**src/rtl/link_fifo.sv**
```systemverilog
// Elastic flit buffer for one switch port: first-word fall-through FIFO that
// decouples the upstream and downstream handshakes and reports fill and delivered-flit count.
module link_fifo #(
    parameter int DATA_SIZE = 32,
    parameter int ADDR_SIZE = 4,
    parameter int MEM_LOG2  = 2
) (
    input  logic                           clk,
    input  logic                           a_rst,
    input  logic [DATA_SIZE+ADDR_SIZE:0]   data_i,
    input  logic                           wr_ready_in,
    output logic                           r_ready_out,
    output logic [DATA_SIZE+ADDR_SIZE:0]   data_o,
    output logic                           wr_ready_out,
    input  logic                           r_ready_in,
    output logic [MEM_LOG2:0]              fill,
    output logic [31:0]                    flits_out
);

    localparam int FLIT_SIZE = DATA_SIZE + ADDR_SIZE + 1;
    localparam int DEPTH     = 1 << MEM_LOG2;
    // A zero-bit pointer is not legal, so a depth-1 buffer still carries one pointer bit.
    localparam int PTR_W     = (MEM_LOG2 > 0) ? MEM_LOG2 : 1;

    localparam logic [MEM_LOG2:0] FULL_LEVEL = (MEM_LOG2+1)'(DEPTH);
    localparam logic [MEM_LOG2:0] FILL_ONE   = (MEM_LOG2+1)'(1);
    localparam logic [PTR_W-1:0]  PTR_LAST   = PTR_W'(DEPTH - 1);
    localparam logic [PTR_W-1:0]  PTR_ONE    = PTR_W'(1);

    logic [FLIT_SIZE-1:0] mem_q [DEPTH];
    logic [FLIT_SIZE-1:0] mem_d [DEPTH];
    logic [PTR_W-1:0]     wr_ptr_q, wr_ptr_d;
    logic [PTR_W-1:0]     rd_ptr_q, rd_ptr_d;
    logic [MEM_LOG2:0]    fill_q, fill_d;
    logic [31:0]          flits_out_q, flits_out_d;
    logic                 push;
    logic                 pop;

    assign r_ready_out  = (fill_q != FULL_LEVEL) && !a_rst;
    assign wr_ready_out = (fill_q != '0);
    assign data_o       = mem_q[rd_ptr_q];
    assign fill         = fill_q;
    assign flits_out    = flits_out_q;

    always_comb begin
        push        = wr_ready_in && r_ready_out;
        pop         = wr_ready_out && r_ready_in;
        mem_d       = mem_q;
        wr_ptr_d    = wr_ptr_q;
        rd_ptr_d    = rd_ptr_q;
        fill_d      = fill_q;
        flits_out_d = flits_out_q;

        if (push) begin
            mem_d[wr_ptr_q] = data_i;
            wr_ptr_d        = (wr_ptr_q == PTR_LAST) ? '0 : wr_ptr_q + PTR_ONE;
        end

        if (pop) begin
            rd_ptr_d    = (rd_ptr_q == PTR_LAST) ? '0 : rd_ptr_q + PTR_ONE;
            flits_out_d = flits_out_q + 32'd1;
        end

        if (push && !pop) begin
            fill_d = fill_q + FILL_ONE;
        end else if (pop && !push) begin
            fill_d = fill_q - FILL_ONE;
        end
    end

    // Storage is cleared too, so data_o reads zero straight after reset.
    always_ff @(posedge clk or posedge a_rst) begin
        if (a_rst) begin
            for (int i = 0; i < DEPTH; i++) begin
                mem_q[i] <= '0;
            end
            wr_ptr_q    <= '0;
            rd_ptr_q    <= '0;
            fill_q      <= '0;
            flits_out_q <= '0;
        end else begin
            mem_q       <= mem_d;
            wr_ptr_q    <= wr_ptr_d;
            rd_ptr_q    <= rd_ptr_d;
            fill_q      <= fill_d;
            flits_out_q <= flits_out_d;
        end
    end

endmodule

```
**config.mk**
```make
export PLATFORM = asap7
export DESIGN_NAME = link_fifo
export DESIGN_NICKNAME = d
export VERILOG_FILES = /design/src/rtl/link_fifo.sv
export SDC_FILE = /design/constraint.sdc
export NUM_CORES = 1
export LEC_CHECK = 0
export ABC_AREA = 1
export BUFFER_PORTS_ARGS = -buffer_cell BUFx2_ASAP7_75t_R
export CAP_MARGIN = 15
export CORE_MARGIN = 2
export CORE_UTILIZATION = 45
export CORNER = BC
export CTS_CLUSTER_SIZE = 20
export DETAILED_ROUTE_END_ITERATION = 7
export PLACE_DENSITY = 0.67
export SKIP_LAST_GASP = 1
export SLEW_MARGIN = 20
export SYNTH_ARGS = -nofsm -noshare
export SYNTH_HDL_FRONTEND = slang
export SYNTH_SLANG_ARGS = --single-unit
```
**constraint.sdc**
```tcl
# times in ps, capacitances in fF
create_clock -name clk -period 480 [get_ports clk]
set_input_delay 48 -clock clk [delete_from_list [all_inputs] [get_ports clk]]
set_output_delay 48 -clock clk [all_outputs]
set_load 3 [all_outputs]
```
==> impl_metrics.env, run 1 <==
export IMPL_outcome="finished, final reports clean"
export IMPL_initial_core_util_pct=45.53
export IMPL_p_leak_nw=79.78
export IMPL_min_path_cells=3
export IMPL_power_density_nw_per_um2=17930
export IMPL_synthTopCellsByArea="DFFASRHQNx1, NAND2x1, OAI21x1"
export IMPL_r2r_cells=6
export IMPL_worst_slew_pin_slew_ps=226.6
export IMPL_grt_start_max_net_pins=94
export IMPL_layout_drive_gt1_share_pct=16.01
export IMPL_r2r_start="fill[0]"
export IMPL_tritoncts="done"
export IMPL_cp_common_cell="AO21x1"
export IMPL_critPathBufInv=2
export IMPL_fin_tns_setup_ps=0
export IMPL_hpwl_mm=2.017
export IMPL_synth_most_common_cell="INVx1"
export IMPL_port_buffer_count=114
export IMPL_syn_to_final_growth_pct=13.92
export IMPL_insertion_delay_ps=65
export IMPL_async_flop_share_pct=100.0
export IMPL_core_um2=339.1
export IMPL_dpl_instance_area_um2=170.4
export IMPL_hold_class="primary input to flip-flop"
export IMPL_grt_usage_pct=7.285
export IMPL_vias=9900
export IMPL_cp_end_kind="primary output"
export IMPL_final_nets=1458
export IMPL_pin_count=115
export IMPL_clkTransAtPathRegs_ps=15
export IMPL_cpPeakStageDelay_ps=72
export IMPL_finClkSkew_ps=4.786
export IMPL_die_area_um2=507.2
export IMPL_initialDrtViolationCount=154
export IMPL_rsz0062_at_grt="false"
export IMPL_numCtsBuffers=17
export IMPL_root_buffer="BUFx4"
export IMPL_synth_top_area_cell="DFFASRHQNx1"
export IMPL_synth_ff_type="DFFASRHQNx1"
export IMPL_path_class="flip-flop to primary output"
export IMPL_p_total_mw=3.154
export IMPL_arrival_ps=290
export IMPL_drt_vias_per_instance=6.322
export IMPL_synthCells=1143
export IMPL_finalWeightedCongestion=0.5575
export IMPL_hold_viol=0
export IMPL_critPathLaunchType="flip-flop"
export IMPL_r2r_end="mem_q[2]"
export IMPL_max_cap_violations=0
export IMPL_hp_start="data_i[10]"
export IMPL_drc_errors=0
export IMPL_critPathMaxFanout=74
export IMPL_finalMaxSlewViolations=0
export IMPL_antenna_left=0
export IMPL_layout_min_cycle_time_ps=338.4
export IMPL_ys_types=25
export IMPL_grt_overflow_total=0
export IMPL_worstPathRequired_ps=432
export IMPL_max_slew_margin_pct=29.20
export IMPL_syn_area_um2=154.4
export IMPL_fmax_mhz=2955
export IMPL_h_tree_depth=4
export IMPL_core_rowCount=68
export IMPL_min_to="mem_q[47]"
export IMPL_ir_drop_mv=4.334
export IMPL_die_x_um=22.52
export IMPL_timing_final_ws_setup_ps=141.6
export IMPL_period_share_pct=70.49
export IMPL_ctsLongestPathBuffers=2
export IMPL_grt_pass1_wl_mm=4.846
export IMPL_wl_mm=2.984
export IMPL_synth_top_area_share_pct=45.92
export IMPL_yosys_warnings=1
export IMPL_final_util_pct=51.87
export IMPL_slowest_stage="INVx2"
export IMPL_syn_area_per_cell_um2=0.1351
export IMPL_wl_per_cell_um=1.905
export IMPL_synth_seq_cells=187
export IMPL_synth_commonest_cells="INVx1, NAND2x1, DFFASRHQNx1"
export IMPL_seq_area_frac_synth_pct=45.92
export IMPL_path_cells="INVx2, AO21x1, AO21x1, NAND2x1, BUFx2"
export IMPL_cp_top_family="buffers and inverters"
export IMPL_grt_pass1_vias=9402
export IMPL_clock_sinks=187
export IMPL_cts_resized_gates=0
export IMPL_die_y_um=22.52
export IMPL_first_pass_iters=3
export IMPL_final_area_um2=175.9
export IMPL_post_place_ws_ps=161.1
export IMPL_setup_viol=0
export IMPL_diodes=0
export IMPL_rrSetupSlack_ps=192
## layout make-up
cell class	instances	area, um^2
repair buffers	127	9.608
clock buffers	25	4.782
fillers	1879	163.2
tie cells	187	8.179
inverters	235	10.37
clock inverters	7	0.6124
flip-flops and latches	187	70.89
multi-input cells	662	67.48
well taps	136	3.966
## state kept, by name (all words and copies together), names as in the netlist
register,cells
mem_q,148
flits_out,32
wr_ptr_q,2
fill,3
rd_ptr_q,2
## tightest hold or removal path, stage by stage
cell and delay [ps]:
BUFx2 10, INVx1 15, OAI21x1 8
## report_power, final
group	internal (mW)	total (mW)	leakage [nW]	switching (mW)
Clock	0.282	0.505	4.93	0.223
Combinational	0.680	1.60	53.5	0.922
Sequential	0.896	1.05	21.4	0.151
Total	1.86	3.15	79.8	1.30
## per-stage QoR
| stage | cells | hold slack, ps |
|---|---|---|
| floorplan | 1329 | 47.63 |
| global placement | 1533 | 49.31 |
| detailed placement | 1533 | 49.47 |
| CTS | 1566 | 1.817 |
| global route | 1566 | 1.095 |
| finish | 1566 | 4.541 |
## logic make-up (layout without fill, tap and decap cells)
kind of cell	count (synthesis)	after routing	synth area share, %
buffers and inverters	293	394	10.39
other	1	187	0.02833
flip-flops	187	187	45.92
AND/OR/NAND/NOR	319	319	19.78
AO/OA/AOI/OAI	312	312	20.66
XOR/XNOR	31	31	3.220
## routing by layer
metal / track usage, % / vias up / wire length, um
M6: 0 / 0 / 0
M5: 1.471 / 0 / 73
M2: 17.01 / 5557 / 1185
M4: 2.662 / 77 / 277
M1: - / 3846 / -
M3: 14.42 / 420 / 1447
M7: 0 / - / 0
## timing repair
action / in CTS / in global routing
hold endpoints to repair: 8 / 0
hold buffers: 1 / 0
setup buffers: 0 / 0
## worst max path at each step
stage	from	end	slack, ps	cells past startpoint
6_report	rd_ptr_q[0]	data_o[26]	142	5
5_1_grt	rd_ptr_q[0]	data_o[10]	132	5
4_1_cts	rd_ptr_q[1]	data_o[32]	145	5
3_5_place_dp	a_rst	mem_q[2]	161	7
3_3_place_gp	a_rst	mem_q[0]	165	7
2_1_floorplan	a_rst	fill[0]	50	5
## placed cells by master (no fill, tap or decap), types with 4 or more instances in the layout
cell type	n
XOR2x2	31
BUFx2	116
BUFx8	5
INVx4	6
NAND2x2	22
DFFASRHQNx1	187
OA21x2	4
NOR2x1	61
OR4x2	4
OAI21x1	153
INVx1	232
NAND3x1	11
TIEHIx1	187
AO21x1	152
AND2x2	4
NOR3x1	6
BUFx3	9
NAND2x1	207
BUFx10	16
Note: power is estimated with default switching activity, not from simulation.
==> run 2: changes to the inputs <==
--- a/config.mk
+++ b/config.mk
@@ -5,7 +5,7 @@
 export SDC_FILE = /design/constraint.sdc
 export NUM_CORES = 1
 export LEC_CHECK = 0
-export ABC_AREA = 1
+export ABC_AREA = 0
 export BUFFER_PORTS_ARGS = -buffer_cell BUFx2_ASAP7_75t_R
 export CAP_MARGIN = 15
 export CORE_MARGIN = 2
@@ -13,7 +13,7 @@
 export CORNER = BC
 export CTS_CLUSTER_SIZE = 20
 export DETAILED_ROUTE_END_ITERATION = 7
-export PLACE_DENSITY = 0.67
+export PLACE_DENSITY = 0.68
 export SKIP_LAST_GASP = 1
 export SLEW_MARGIN = 20
 export SYNTH_ARGS = -nofsm -noshare
==> constraint.sdc (replaced) <==
# times in ps, capacitances in fF
create_clock -name clk -period 330 [get_ports clk]
set_input_delay 33 -clock clk [delete_from_list [all_inputs] [get_ports clk]]
set_output_delay 33 -clock clk [all_outputs]
set_load 3 [all_outputs]
==> run 2 against run 1 <==
  * Largest cell class unchanged
  * Setup slack worse by 110 ps
  * Critical path depth unchanged
  * Sequential power up 64%
  * Flip-flop and latch count unchanged
  * Register-to-register slack worse by 120 ps
  * Synthesized area down 11%
  * Combinational power up 41%
==> impl_metrics.env, run 2 <==
export IMPL_outcome="finished, final reports clean"
export IMPL_period_share_pct=89.71
export IMPL_diodes=0
export IMPL_drc_errors=0
export IMPL_arrival_ps=263
export IMPL_p_leak_nw=82.17
export IMPL_grt_start_max_net_pins=126
export IMPL_grt_pass1_vias=8659
export IMPL_hold_viol=0
export IMPL_root_buffer="BUFx4"
export IMPL_dpl_instance_area_um2=155.7
export IMPL_final_area_um2=166.9
export IMPL_h_tree_depth=4
export IMPL_syn_area_per_cell_um2=0.1464
export IMPL_die_y_um=21.50
export IMPL_synth_seq_cells=187
export IMPL_synthTopCellsByArea="DFFASRHQNx1, NAND2x1, OA21x2"
export IMPL_top_register="mem_q"
export IMPL_synth_top_area_cell="DFFASRHQNx1"
export IMPL_grt_overflow_total=0
export IMPL_fin_tns_setup_ps=0
export IMPL_worstPathRequired_ps=297
export IMPL_setup_viol=0
export IMPL_max_slew_margin_pct=51.33
export IMPL_worst_slew_pin_slew_ps=155.7
export IMPL_grt_usage_pct=7.230
export IMPL_power_density_nw_per_um2=27840
export IMPL_finalWeightedCongestion=0.5473
export IMPL_path_class="flip-flop to primary output"
export IMPL_p_total_mw=4.646
export IMPL_tritoncts="done"
export IMPL_post_place_ws_ps=83.11
export IMPL_yosys_warnings=1
export IMPL_ys_types=22
export IMPL_cp_end_kind="primary output"
export IMPL_async_flop_share_pct=100.0
export IMPL_insertion_delay_ps=66
export IMPL_fill_cells=1584
export IMPL_first_pass_iters=4
export IMPL_syn_area_um2=137.8
export IMPL_antenna_left=0
export IMPL_critPathLaunchType="flip-flop"
export IMPL_layout_common_cells="BUFx2, NAND2x1, DFFASRHQNx1, TIEHIx1, OA21x2"
export IMPL_layout_drive_gt1_share_pct=36.70
export IMPL_wl_mm=2.704
export IMPL_synth_top_area_share_pct=51.46
export IMPL_ctsLongestPathBuffers=2
export IMPL_syn_to_final_growth_pct=21.16
export IMPL_rsz0062_at_grt="false"
export IMPL_finClkSkew_ps=5.613
export IMPL_drt_vias_per_instance=6.501
export IMPL_multi_input_comb_area_um2=57.65
export IMPL_grt_pass1_wl_mm=4.392
export IMPL_core_um2=301.4
export IMPL_ff_latch_area_um2=70.89
export IMPL_initialDrtViolationCount=276
export IMPL_layout_min_cycle_time_ps=296.0
export IMPL_final_nets=1334
export IMPL_ir_drop_mv=7.562
export IMPL_hpwl_mm=1.744
export IMPL_timing_final_ws_setup_ps=33.96
export IMPL_initial_core_util_pct=45.70
export IMPL_final_common_cell="BUFx2"
export IMPL_max_cap_violations=0
export IMPL_numCtsBuffers=17
export IMPL_wl_per_cell_um=1.887
export IMPL_port_buffer_count=114
export IMPL_seq_area_frac_synth_pct=51.46
export IMPL_pin_count=115
export IMPL_synth_commonest_cells="DFFASRHQNx1, NAND2x1, OA21x2"
export IMPL_fmax_mhz=3378
export IMPL_finalMaxSlewViolations=0
export IMPL_die_area_um2=462.1
export IMPL_hold_class="primary input to flip-flop"
export IMPL_largest_register_ffs=148
export IMPL_clkTransAtPathRegs_ps=15
export IMPL_synth_ff_type="DFFASRHQNx1"
export IMPL_vias=9316
export IMPL_critPathMaxFanout=23
export IMPL_core_rowCount=64
export IMPL_clock_sinks=187
export IMPL_synthCells=941
export IMPL_die_x_um=21.50
==> run 2: cell types whose count changed after synthesis, sizes merged, moves of 6 or more <==
cell   change
NAND3     -11
OA21     +146
AO21      -77
XOR2      -30
INV      -119
NAND2     -42
NOR2      -24
OAI21    -151
NOR3       -6
OA211     +38
OR5        +8
OR3       +18
OR4       +10
XNOR2     +36
==> run 2: kinds of logic after synthesis <==
kind of cell	after synthesis	synth area share [%]
and+or+nand+nor	277	18.02
buffers and inverters	173	6.700
AOI/OAI and AO/OA	266	19.43
other	1	0.03175
DFF	187	51.46
xor gates and xnor gates	37	4.350
==> run 2: final timing paths <==
check                                      to  cells after the start  slack [ps]          start
worst max-delay path                data_o[6]                      5          34    rd_ptr_q[1]
worst min-delay path             flits_out[0]                      3           5     r_ready_in
worst max register to register     mem_q[114]                      6          70        fill[0]
worst min register to register  flits_out[31]                      2          43  flits_out[31]
max in group asynchronous           mem_q[54]                      5         179          a_rst
min in group asynchronous        flits_out[7]                      3          10          a_rst
==> run 2: per-stage QoR <==
| step | hold WS [ps] | instances | util [%] |
|---|---|---|---|
| 6_report | 5.122 | 1433 | 55.37 |
| 5_1_grt | 2.220 | 1433 | 55.37 |
| 4_1_cts | 3.703 | 1432 | 55.27 |
| 3_5_place_dp | 42.60 | 1327 | 51.66 |
| 3_3_place_gp | 41.87 | 1327 | 51.66 |
| 2_1_floorplan | 37.88 | 1127 | - |
==> run 2: timing repair <==
item                                   4_1_cts  5_1_grt
setup buffers                                0        0
gates resized for setup                      0        0
endpoints found under the hold margin      148        0
hold buffers                                74        0
==> run 2: power by group <==
group | switching, mW | internal, mW | total (mW)
Clock | 0.347 | 0.329 | 0.676
Sequential | 0.316 | 1.41 | 1.72
Combinational | 1.03 | 1.21 | 2.25
==> run 2: final cells by class <==
class | instances | share of cell area [%]
sequential | 187 | 42.47
multi-input combinational | 580 | 34.54
timing repair buffer | 204 | 9.505
tie | 187 | 4.901
inverter | 116 | 3.066
tap | 128 | 2.236
clock buffer | 18 | 2.123
clock inverter | 13 | 1.153
==> run 2: layer usage <==
metal  vias to the layer above  wire, um  track usage, %  share of wire, %
M3                         477      1272           13.72                47
M2                        5226      1067           16.78                39
M5                           2        73           1.775               2.7
M1                        3547         -               -                 -
M6                           0         0               0                 0
M4                          64       291           3.299                11
M7                           -         0               0                 0
==> run 2: critical path: stages (launching register included) <==
cell	delay, ps
DFFASRHQNx1	43
INVx1	36
BUFx3	39
OA211x2	37
AO21x1	17
BUFx2	18
